File: config.mk
export PLATFORM = asap7
export DESIGN_NAME = core_if_pf_flat
export DESIGN_NICKNAME = d
export VERILOG_FILES = /design/src/rtl/core_if_pf_if.sv /design/src/rtl/core_if_pf.sv /design/src/flat_wrapper.sv
export SDC_FILE = /design/constraint.sdc
export NUM_CORES = 1
export LEC_CHECK = 0
export BUFFER_PORTS_ARGS = -buffer_cell BUFx4_ASAP7_75t_R
export CORE_ASPECT_RATIO = 0.9
export CORE_MARGIN = 3
export CORE_UTILIZATION = 65
export CORNER = TC
export DETAILED_ROUTE_END_ITERATION = 6
export GPL_TIMING_DRIVEN = 0
export PLACE_DENSITY = 0.95
export SYNTH_ARGS = -nofsm -noshare
export SYNTH_HDL_FRONTEND = slang
export SYNTH_SLANG_ARGS = --single-unit
File: constraint.sdc
# times in ps, capacitances in fF
create_clock -name clk -period 760 [get_ports clk]
set_clock_uncertainty 10 [all_clocks]
set_input_delay 152 -clock clk [delete_from_list [all_inputs] [get_ports clk]]
set_output_delay 152 -clock clk [all_outputs]
set_load 5 [all_outputs]
File: src/rtl/core_if_pf_if.sv
// -----------------------------------------------------------------------------
// core_if_pf_if
// Instruction-side Wishbone pipelined read bus between the prefetching fetch
// stage (master) and the instruction memory / bus fabric (slave).
//
// Signals:
//   wb_cyc_o   master->slave  bus cycle active
//   wb_stb_o   master->slave  request strobe
//   wb_we_o    master->slave  write enable (reads only, always 0)
//   wb_adr_o   master->slave  request address, ADDR_W bits
//   wb_stall_i slave->master  request not accepted this cycle
//   wb_ack_i   slave->master  read data valid, in request order
//   wb_dat_i   slave->master  read data, DATA_W bits
// -----------------------------------------------------------------------------
interface core_if_pf_if #(
   parameter int ADDR_W = 32,
   parameter int DATA_W = 32
);
   logic              wb_cyc_o;
   logic              wb_stb_o;
   logic              wb_we_o;
   logic [ADDR_W-1:0] wb_adr_o;
   logic              wb_stall_i;
   logic              wb_ack_i;
   logic [DATA_W-1:0] wb_dat_i;

   modport master (
      output wb_cyc_o, wb_stb_o, wb_we_o, wb_adr_o,
      input  wb_stall_i, wb_ack_i, wb_dat_i
   );

   modport slave (
      input  wb_cyc_o, wb_stb_o, wb_we_o, wb_adr_o,
      output wb_stall_i, wb_ack_i, wb_dat_i
   );
endinterface

File: src/rtl/core_if_pf.sv
// -----------------------------------------------------------------------------
// core_if_pf
// Prefetching instruction-fetch stage. Issues back-to-back Wishbone pipelined
// reads, keeps up to MAX_OUTSTANDING requests in flight and buffers returned
// instructions with their PCs in a FIFO ahead of decode. A set_pc redirect
// flushes the FIFO and drops every response still in flight.
//
// Ports:
//   clk, rst   clock and synchronous active-high reset
//   wb         Wishbone master modport (cyc/stb/we/adr out, stall/ack/dat in)
//   if_halt    decode not consuming this cycle
//   set_pc     redirect request; new_pc is the target (low bits forced 0)
//   if_valid   FIFO head valid
//   if_pc      PC of the head entry (0 when empty)
//   if_instr   head instruction (NOP_INSTR when empty)
// -----------------------------------------------------------------------------
module core_if_pf #(
   parameter int                 ADDR_W          = 32,
   parameter int                 DATA_W          = 32,
   parameter int                 FIFO_DEPTH      = 4,
   parameter int                 MAX_OUTSTANDING = 2,
   parameter logic [ADDR_W-1:0]  RESET_PC        = {ADDR_W{1'b0}},
   parameter logic [5:0]         OPCODE_NOP      = 6'b000000,
   parameter logic [DATA_W-1:0]  NOP_INSTR       = {OPCODE_NOP, {(DATA_W-6){1'b0}}}
) (
   input  logic              clk,
   input  logic              rst,
   core_if_pf_if.master      wb,
   input  logic              if_halt,
   input  logic              set_pc,
   input  logic [ADDR_W-1:0] new_pc,
   output logic              if_valid,
   output logic [ADDR_W-1:0] if_pc,
   output logic [DATA_W-1:0] if_instr
);
   localparam int                PTR_W      = $clog2(FIFO_DEPTH);
   localparam int                CNT_W      = PTR_W + 1;
   localparam logic [CNT_W-1:0]  DEPTH_C    = CNT_W'(FIFO_DEPTH);
   localparam logic [CNT_W-1:0]  MAX_OUT_C  = CNT_W'(MAX_OUTSTANDING);
   localparam logic [CNT_W-1:0]  CNT_ONE    = CNT_W'(1);
   localparam logic [CNT_W-1:0]  CNT_ZERO   = CNT_W'(0);
   localparam logic [PTR_W-1:0]  PTR_ONE    = PTR_W'(1);
   localparam logic [ADDR_W-1:0] PC_STEP    = ADDR_W'(DATA_W/8);
   localparam logic [ADDR_W-1:0] ALIGN_MASK = ~(ADDR_W'(DATA_W/8 - 1));

   logic [ADDR_W-1:0] req_pc_r;
   logic [ADDR_W-1:0] resp_pc_r;
   logic [DATA_W-1:0] instr_mem_r [FIFO_DEPTH];
   logic [ADDR_W-1:0] pc_mem_r    [FIFO_DEPTH];
   logic [PTR_W-1:0]  wr_ptr_r;
   logic [PTR_W-1:0]  rd_ptr_r;
   logic [CNT_W-1:0]  count_r;
   logic [CNT_W-1:0]  outstanding_r;
   logic [CNT_W-1:0]  discard_r;

   logic [CNT_W:0]    credit_sum_s;
   logic              issue_s;
   logic              accept_s;
   logic              ack_s;
   logic              push_s;
   logic              pop_s;
   logic [CNT_W-1:0]  outstanding_nxt_s;
   logic [CNT_W-1:0]  count_nxt_s;
   logic [CNT_W-1:0]  discard_nxt_s;
   logic [ADDR_W-1:0] target_pc_s;

   // Issue/accept/ack/push/pop decisions and next counter values.
   always_comb begin
      credit_sum_s      = {1'b0, count_r} + {1'b0, outstanding_r};
      issue_s           = 1'b0;
      accept_s          = 1'b0;
      ack_s             = 1'b0;
      push_s            = 1'b0;
      pop_s             = 1'b0;
      outstanding_nxt_s = outstanding_r;
      count_nxt_s       = count_r;
      discard_nxt_s     = discard_r;
      target_pc_s       = new_pc & ALIGN_MASK;

      // Credits cover both buffered and in-flight entries, so a push can
      // never meet a full FIFO.
      if (!rst && (outstanding_r < MAX_OUT_C) && (credit_sum_s < {1'b0, DEPTH_C})) begin
         issue_s = 1'b1;
      end else begin
         issue_s = 1'b0;
      end
      accept_s = issue_s && !wb.wb_stall_i;
      // An ack with nothing in flight is ignored to keep the counter sane.
      ack_s    = wb.wb_ack_i && (outstanding_r != CNT_ZERO);

      if (ack_s && (discard_r != CNT_ZERO)) begin
         discard_nxt_s = discard_r - CNT_ONE;
         push_s        = 1'b0;
      end else begin
         discard_nxt_s = discard_r;
         // A redirect drops the ack arriving in the same cycle.
         push_s        = ack_s && !set_pc;
      end
      pop_s = (count_r != CNT_ZERO) && !if_halt && !set_pc;

      case ({accept_s, ack_s})
         2'b10:   outstanding_nxt_s = outstanding_r + CNT_ONE;
         2'b01:   outstanding_nxt_s = outstanding_r - CNT_ONE;
         default: outstanding_nxt_s = outstanding_r;
      endcase

      case ({push_s, pop_s})
         2'b10:   count_nxt_s = count_r + CNT_ONE;
         2'b01:   count_nxt_s = count_r - CNT_ONE;
         default: count_nxt_s = count_r;
      endcase
   end

   // Control state: request/response PCs, FIFO pointers and bus counters.
   always_ff @(posedge clk) begin
      if (rst) begin
         req_pc_r      <= RESET_PC;
         resp_pc_r     <= RESET_PC;
         wr_ptr_r      <= {PTR_W{1'b0}};
         rd_ptr_r      <= {PTR_W{1'b0}};
         count_r       <= CNT_ZERO;
         outstanding_r <= CNT_ZERO;
         discard_r     <= CNT_ZERO;
      end else begin
         outstanding_r <= outstanding_nxt_s;
         if (set_pc) begin
            // Everything still in flight after this edge belongs to the old
            // stream, including a request accepted in this very cycle.
            req_pc_r  <= target_pc_s;
            resp_pc_r <= target_pc_s;
            wr_ptr_r  <= {PTR_W{1'b0}};
            rd_ptr_r  <= {PTR_W{1'b0}};
            count_r   <= CNT_ZERO;
            discard_r <= outstanding_nxt_s;
         end else begin
            if (accept_s) begin
               req_pc_r <= req_pc_r + PC_STEP;
            end
            if (push_s) begin
               resp_pc_r <= resp_pc_r + PC_STEP;
               wr_ptr_r  <= wr_ptr_r + PTR_ONE;
            end
            if (pop_s) begin
               rd_ptr_r <= rd_ptr_r + PTR_ONE;
            end
            count_r   <= count_nxt_s;
            discard_r <= discard_nxt_s;
         end
      end
   end

   // FIFO storage; the response PC counter tags each kept instruction.
   always_ff @(posedge clk) begin
      if (push_s && !rst) begin
         instr_mem_r[wr_ptr_r] <= wb.wb_dat_i;
         pc_mem_r[wr_ptr_r]    <= resp_pc_r;
      end
   end

   assign wb.wb_stb_o = issue_s;
   assign wb.wb_cyc_o = !rst && (issue_s || (outstanding_r != CNT_ZERO));
   assign wb.wb_we_o  = 1'b0;
   assign wb.wb_adr_o = rst ? RESET_PC : req_pc_r;

   assign if_valid = !rst && (count_r != CNT_ZERO);
   assign if_pc    = if_valid ? pc_mem_r[rd_ptr_r]    : {ADDR_W{1'b0}};
   assign if_instr = if_valid ? instr_mem_r[rd_ptr_r] : NOP_INSTR;
endmodule

File: src/flat_wrapper.sv
// flat-port wrapper written by rule: the top's interface ports become plain ports
module core_if_pf_flat 
#(
   parameter int                 ADDR_W          = 32,
   parameter int                 DATA_W          = 32,
   parameter int                 FIFO_DEPTH      = 4,
   parameter int                 MAX_OUTSTANDING = 2,
   parameter logic [ADDR_W-1:0]  RESET_PC        = {ADDR_W{1'b0}},
   parameter logic [5:0]         OPCODE_NOP      = 6'b000000,
   parameter logic [DATA_W-1:0]  NOP_INSTR       = {OPCODE_NOP, {(DATA_W-6){1'b0}}}
)
  (clk, rst, if_halt, set_pc, new_pc, if_valid, if_pc, if_instr, wb_wb_cyc_o, wb_wb_stb_o, wb_wb_we_o, wb_wb_adr_o, wb_wb_stall_i, wb_wb_ack_i, wb_wb_dat_i);
  core_if_pf_if #(.ADDR_W(ADDR_W), .DATA_W(DATA_W)) wb_i ();
  input  logic clk;
  input  logic rst;
  input  logic if_halt;
  input  logic set_pc;
  input  logic [ADDR_W-1:0] new_pc;
  output logic if_valid;
  output logic [ADDR_W-1:0] if_pc;
  output logic [DATA_W-1:0] if_instr;
  output wire logic [$bits(wb_i.wb_cyc_o)-1:0] wb_wb_cyc_o;
  output wire logic [$bits(wb_i.wb_stb_o)-1:0] wb_wb_stb_o;
  output wire logic [$bits(wb_i.wb_we_o)-1:0] wb_wb_we_o;
  output wire logic [$bits(wb_i.wb_adr_o)-1:0] wb_wb_adr_o;
  input wire logic [$bits(wb_i.wb_stall_i)-1:0] wb_wb_stall_i;
  input wire logic [$bits(wb_i.wb_ack_i)-1:0] wb_wb_ack_i;
  input wire logic [$bits(wb_i.wb_dat_i)-1:0] wb_wb_dat_i;
  assign wb_wb_cyc_o = wb_i.wb_cyc_o;
  assign wb_wb_stb_o = wb_i.wb_stb_o;
  assign wb_wb_we_o = wb_i.wb_we_o;
  assign wb_wb_adr_o = wb_i.wb_adr_o;
  assign wb_i.wb_stall_i = wb_wb_stall_i;
  assign wb_i.wb_ack_i = wb_wb_ack_i;
  assign wb_i.wb_dat_i = wb_wb_dat_i;
  core_if_pf #(.ADDR_W(ADDR_W), .DATA_W(DATA_W), .FIFO_DEPTH(FIFO_DEPTH), .MAX_OUTSTANDING(MAX_OUTSTANDING), .RESET_PC(RESET_PC), .OPCODE_NOP(OPCODE_NOP), .NOP_INSTR(NOP_INSTR)) u_core (.clk(clk), .rst(rst), .wb(wb_i), .if_halt(if_halt), .set_pc(set_pc), .new_pc(new_pc), .if_valid(if_valid), .if_pc(if_pc), .if_instr(if_instr));
endmodule
==> results.yml, run 1 <==
floorplanning:
  core_um2: 360
  rows: 66
  num_io_pins: 170
  start_util_pct: 66.7
  dieArea_um2: 636
  die_y_um: 24.2
  die_x_um: 26.3
clock_network:
  cts_buffer_depth: 3
  numClockSinks: 323
  clock_latency_ps: 97
  cts_buffers: 38
  hold_buffers: 0
  root_buffer: "BUFx4"
  path_clk_slew_ps: 16
  ctsHtreeMaxLevel: 2
  post-cts-setup-buffers: 0
  tritoncts: "built"
  cts_resized: 0
yosys:
  avgSynthCellArea_um2: 0.126
  synthTopCellsByArea: "DFFHQNx1 39%, NAND2x1 11%, OA21x2 10%"
  yosysUniqueCellTypes: 42
  synth_top_area_cell: "DFFHQNx1"
  synth.ff_latch_count: 323
  ys.flop_type: "DFFHQNx1"
  ys_async_sr_fraction_pct: 0
  yosysWarnings: 1
  synth_area_um2: 240
  synth_cells: 1905
  synth_seq_area_share_pct: 39.2
  synth_top_area_share_pct: 39.2
routing:
  ant_nets: 0
  drt-m2-wl_um: 1980
  drt_wl_total_um: 6090
  routed-wl-m3_um: 2770
  drc: 0
  drt-initial-drc-count: 437
  wl_per_cell_um: 2.70
  avgViaCountPerCell: 8.31
  via_count: 18800
  firstDrtPassIters: 6
  wl_m4_um: 985
finish:
  syn2layout_area_growth_pct: 12.1
  num-nets-final: 2180
  drive_gt1_share_pct: 40.4
  fill_cells: 1645
  num_antenna_cells: 0
global_routing:
  grt_pass1_vias: 16700
  grt_max_degree: 13
  grt_use_total_pct: 11.0
  grt_pass1_wl_um: 9120
  overflow: 0
setup_path:
  end_kind: "output port"
  cp_max_fo: 10
  worstSetupStartpointType: "input port"
  critPathKind: "input port to output port"
  worstPathArrival_ps: 430
  cp.required_ps: 598
pwr:
  pwr-share-clk_pct: 25.2
  power_frac_comb_pct: 26.9
  p_sw_uw: 435
  seqPwrFrac_pct: 47.9
  p_leak_uw: 0.272
  powerDensity_mw_per_mm2: 5730
  switching_share_pct: 28.2
  vdd_ir_drop_max_mv: 2.54
  power.internal_uw: 1110
placed_design:
  hpwlAfterDp_um: 4530
  port_buffers: 160
  gp_congestion: 0.618
sta:
  slew-limit-headroom_pct: 65.3
  max_freq_mhz: 1690
  fin_crit_sh_pct: 77.9
  worst_pin_slew_ps: 111
  maxSlewViolCount: 0
  holdWs_ps: 44.7
  final.min_clock_period_ps: 592
  rsz0062_at_grt: "false"
  tns_ps: 0
  finalHoldViolations: 0
  setup_violations: 0
worst_hold_path:
  hold_class: "flop to flop"
status:
  status: "completed"
job:
  cap_violations: 0
==> cell families (layout without fill, tap and decap cells) <==
kind of cell             Yosys count  count (layout)  share of synthesized area [%]
AO/OA/AOI/OAI                    573             573                           25.9
XOR/XNOR                          19              19                           1.27
adder cells (fa/ha/maj)            1               1                         0.0850
buffers and inverters            328             547                           8.55
flip-flops                       323             323                           39.2
other                              1               5                         0.0182
AND/OR/NAND/NOR                  660             660                           25.0
==> final cells by class <==
class	count	area (µm²)	share of cell area, %
Timing Repair Buffer	160	16.3	6.06
Tie cell	5	0.219	0.0812
Clock inverter	2	0.175	0.0650
Inverter	163	7.14	2.65
Buffer	165	13.4	4.97
Multi-Input combinational cell	1253	125	46.6
Sequential cell	323	94.2	35.0
Clock buffer	57	8.65	3.21
Tap cell	132	3.85	1.43
==> per-stage QoR <==
step                total power (µW)  utilization [%]  std cells  worst slack (ps)  instance area, µm²
floorplan                       1100                -       1909               259                 240
global placement                1150             72.4       2201               180                 261
detailed placement              1160             72.4       2201               178                 261
CTS                             1540             74.8       2260               177                 269
global route                    1580             74.8       2260               162                 269
finish                          1540             74.8       2260               168                 269
==> routing by layer <==
metal / vias up / global-route usage [%] / part of all wire (%)
M1: 6839 / - / -
M2: 9804 / 25.2 / 32
M3: 1840 / 21.3 / 45
M4: 284 / 3.07 / 16
M5: 10 / 3.67 / 5.9
M6: 4 / 0 / 0.098
M7: - / 0 / 0
==> worst paths after layout <==
kind | start | endpoint | slack, ps | depth (start not counted)
max | rst | wb_wb_adr_o[30] | 168 | 7
min | u_core.pc_mem_r[1][26] | u_core.pc_mem_r[1][26] | 45 | 1
max reg2reg | u_core.count_r[1] | u_core.discard_r[1] | 320 | 11
min reg2reg | u_core.pc_mem_r[1][26] | u_core.pc_mem_r[1][26] | 45 | 1
==> cells in the final DEF, fill, tap and decap left out, drive strengths merged <==
| master | synthesis | final |
|---|---|---|
| OAI21 | 19 | 19 |
| XOR2 | 8 | 8 |
| FA | 1 | 1 |
| OA211 | 136 | 136 |
| AOI22 | 2 | 2 |
| AND3 | 29 | 29 |
| AOI21 | 55 | 55 |
| OA31 | 1 | 1 |
| OR3 | 52 | 52 |
| AO21 | 84 | 84 |
| AO31 | 1 | 1 |
| XNOR2 | 11 | 11 |
| AOI211 | 4 | 4 |
| OR2 | 12 | 12 |
| OR4 | 44 | 44 |
| AOI221 | 1 | 1 |
| OA21 | 235 | 235 |
| OR5 | 9 | 9 |
| NAND2 | 301 | 301 |
| OAI22 | 4 | 4 |
| TIELO | 1 | 5 |
| AND5 | 5 | 5 |
| NAND3 | 2 | 2 |
| AO22 | 3 | 3 |
| DFFHQN | 323 | 323 |
| AO32 | 16 | 16 |
| OA22 | 1 | 1 |
| BUF | 165 | 382 |
| AND4 | 14 | 14 |
| NOR2 | 115 | 115 |
| AND2 | 65 | 65 |
| NOR3 | 12 | 12 |
| AO222 | 1 | 1 |
| AO221 | 10 | 10 |
| INV | 163 | 165 |
==> critical path: stages <==
cell and delay, ps:
BUFx4 21, BUFx2 36, BUFx2 44, BUFx2 51, BUFx2 61, NOR2x1 20
BUFx4 35
==> Yosys cell counts (2+ instances only) <==
cell type    n
DFFHQNx1   323
NAND2x1    301
OA21x2     235
INVx1      162
OA211x2    136
BUFx2      132
NOR2x1     115
AO21x1      84
AND2x2      65
AOI21x1     55
OR3x1       51
OR4x1       43
AND3x1      29
OAI21x1     19
AO32x1      16
BUFx3       16
AND4x1      13
BUFx6f      13
NOR3x1      12
OR2x2       12
XNOR2x2     11
AO221x1     10
OR5x1        9
XOR2x2       8
AND5x1       5
AOI211x1     4
BUFx4f       4
OAI22x1      4
AO22x1       3
AOI22x1      2
NAND3x1      2
==> state kept, by name (all words and copies together), names as in the netlist, named ones only <==
name                  count
u_core.outstanding_r      3
u_core.req_pc_r          30
u_core.resp_pc_r         30
u_core.rd_ptr_r           2
u_core.count_r            3
u_core.instr_mem_r      128
u_core.wr_ptr_r           2
u_core.pc_mem_r         120
u_core.discard_r          3
==> power by group through the flow <==
| stage | clock network, µW | logic (µW) | registers, µW |
|---|---|---|---|
| finish | 389 | 415 | 738 |
| global route | 403 | 431 | 743 |
| CTS | 387 | 411 | 738 |
| detailed placement | 0 | 408 | 754 |
| global placement | 0 | 401 | 752 |
| floorplan | 0 | 349 | 746 |
No activity file was read; power rests on OpenSTA's default activity.
==> inputs of run 2 (changes only) <==
Settings changed: CORE_UTILIZATION 65 to 54, PLACE_DENSITY 0.95 to 0.88.
Clock period 760 ps to 490 ps, I/O delays scaled along.
==> run 2 against run 1 <==
Effect of this change: die area up 15%; via count is 3.1% lower; critical path type unchanged; total power increased by 56%; utilization down 13 points; sequential power up 54%; hold slack worse by 17 ps; first-iteration DRC count fell by 5.5%.
==> results.yml, run 2 (same netlist as run 1, synthesis figures left out) <==
global_routing:
  grt_busiest_layer: "M2"
  use_m2_pct: 21.2
  grt_pass1_vias: 16200
  grt.m4_usage_pct: 2.63
  overflow: 0
  grt_use_total_pct: 9.35
  use_m3_pct: 19.2
  grt_max_degree: 26
  grt_pass1_wl_um: 8920
setup_path:
  path_cells: "BUFx4, BUFx2, BUFx2, BUFx2, BUFx2, NOR2x1, BUFx4"
  end_kind: "output port"
  reg2reg_depth: 11
  worstPathArrival_ps: 369
  cp.required_ps: 382
  worstSetupStartpointType: "input port"
  critPathKind: "input port to output port"
  critPathSlowestCell: "BUFx2"
  cp_max_fo: 10
  slowest_delay_ps: 53
  crit_path_frequent_cell: "BUFx2"
clock_network:
  hold_buffers: 0
  root_buffer: "BUFx8"
  cts_buffers: 18
  cts_buffer_depth: 3
  post-cts-setup-buffers: 0
  numClockSinks: 323
  path_clk_slew_ps: 17
  clock_latency_ps: 90
  ctsHtreeMaxLevel: 1
  tritoncts: "built"
placed_design:
  hpwlAfterDp_um: 4480
  gp_congestion: 0.605
  port_buffers: 160
  placedCellCount: 2215
status:
  status: "completed"
pwr:
  pwr-share-clk_pct: 25.8
  seqPwrFrac_pct: 47.6
  powerDensity_mw_per_mm2: 8900
  vdd_ir_drop_max_mv: 3.51
  switching_share_pct: 28.0
  p_sw_uw: 671
  power.internal_uw: 1730
  power_frac_comb_pct: 26.6
  p_leak_uw: 0.274
finish:
  final_cell_mix: "322 x DFFHQNx1, 301 x NAND2x1, 235 x OA21x2, 161 x INVx1, 160 x BUFx4"
  final_cells: 2246
  syn2layout_area_growth_pct: 12.2
  top_register: "u_core.instr_mem_r"
  reg.largest.list: "u_core.instr_mem_r x128, u_core.pc_mem_r x120"
  final_common_cell: "DFFHQNx1"
  num-nets-final: 2160
  largest_reg_flops: 128
  num_antenna_cells: 0
  drive_gt1_share_pct: 39.7
routing:
  wl_per_cell_um: 2.66
  drc: 0
  via_count: 18200
  drt-initial-drc-count: 413
  firstDrtPassIters: 4
  avgViaCountPerCell: 8.10
  drt_wl_total_um: 5980
  ant_nets: 0
sta:
  holdWs_ps: 27.4
  max_freq_mhz: 2100
  worst_pin_slew_ps: 104
  fin_crit_sh_pct: 97.3
  rsz0062_at_grt: "false"
  maxSlewViolCount: 0
  finalHoldViolations: 0
  tns_ps: 0
  final.min_clock_period_ps: 477
  slew-limit-headroom_pct: 67.4
  setup_violations: 0
floorplanning:
  dieArea_um2: 734
  start_util_pct: 54.9
  rows: 73
  die_x_um: 28.2
  die_y_um: 26.0
  num_io_pins: 170
  core_um2: 437
job:
  cap_violations: 0
worst_hold_path:
  hold_class: "input port to flop"
  worstHoldPathCells: 2
-- run 2: repair_timing --
item | CTS | global route
endpoints found under the hold margin | 0 | 0
endpoints found under the setup margin | 60 | 63
resized for setup | 5 | 11
-- run 2: power by group through the flow --
stage | logic [µW] | registers (µW) | clock network [µW]
floorplan | 541 | 1160 | 0
global placement | 622 | 1170 | 0
detailed placement | 632 | 1170 | 0
CTS | 636 | 1140 | 618
global route | 665 | 1150 | 639
finish | 639 | 1140 | 619
-- run 2: final timing paths --
path | slack (ps) | to | startpoint
worst max-delay path | 13 | wb_wb_adr_o[10] | rst
worst min-delay path | 27 | u_core.req_pc_r[31] | new_pc[31]
worst max register to register | 55 | u_core.discard_r[1] | u_core.count_r[1]
worst min register to register | 44 | u_core.pc_mem_r[1][26] | u_core.pc_mem_r[1][26]
-- run 2: per-layer routing --
layer | routed length (µm) | up-vias | part of all wire (%)
M6 | 5 | 0 | 0.084
M4 | 851 | 205 | 14
M5 | 238 | 6 | 4.0
M3 | 2870 | 1503 | 48
M7 | 0 | - | 0
M2 | 2020 | 9685 | 34
M1 | - | 6791 | -
-- run 2: critical path: cells and delay by family --
family | cells | cell delay [ps]
AND/OR/NAND/NOR | 1 | 19
buffers and inverters | 6 | 243
-- run 2: cell type report --
cell class / count / area, µm²
multi-input combinational: 1253 / 125
buffer: 165 / 13.6
clock inverter: 4 / 0.292
sequential: 323 / 94.2
fill: 2094 / 168
inverter: 163 / 7.16
tap: 146 / 4.26
tie: 5 / 0.219
timing repair buffer: 160 / 16.3
clock buffer: 27 / 7.87
-- run 2: stage by stage --
step,cell area [µm²],util [%],power [µW],worst slack (ps)
floorplan,240,-,1700,90.8
global placement,261,59.6,1790,10.8
detailed placement,261,59.6,1800,10.6
CTS,269,61.5,2400,0.187
global route,269,61.6,2450,1.64
finish,269,61.6,2400,13.4
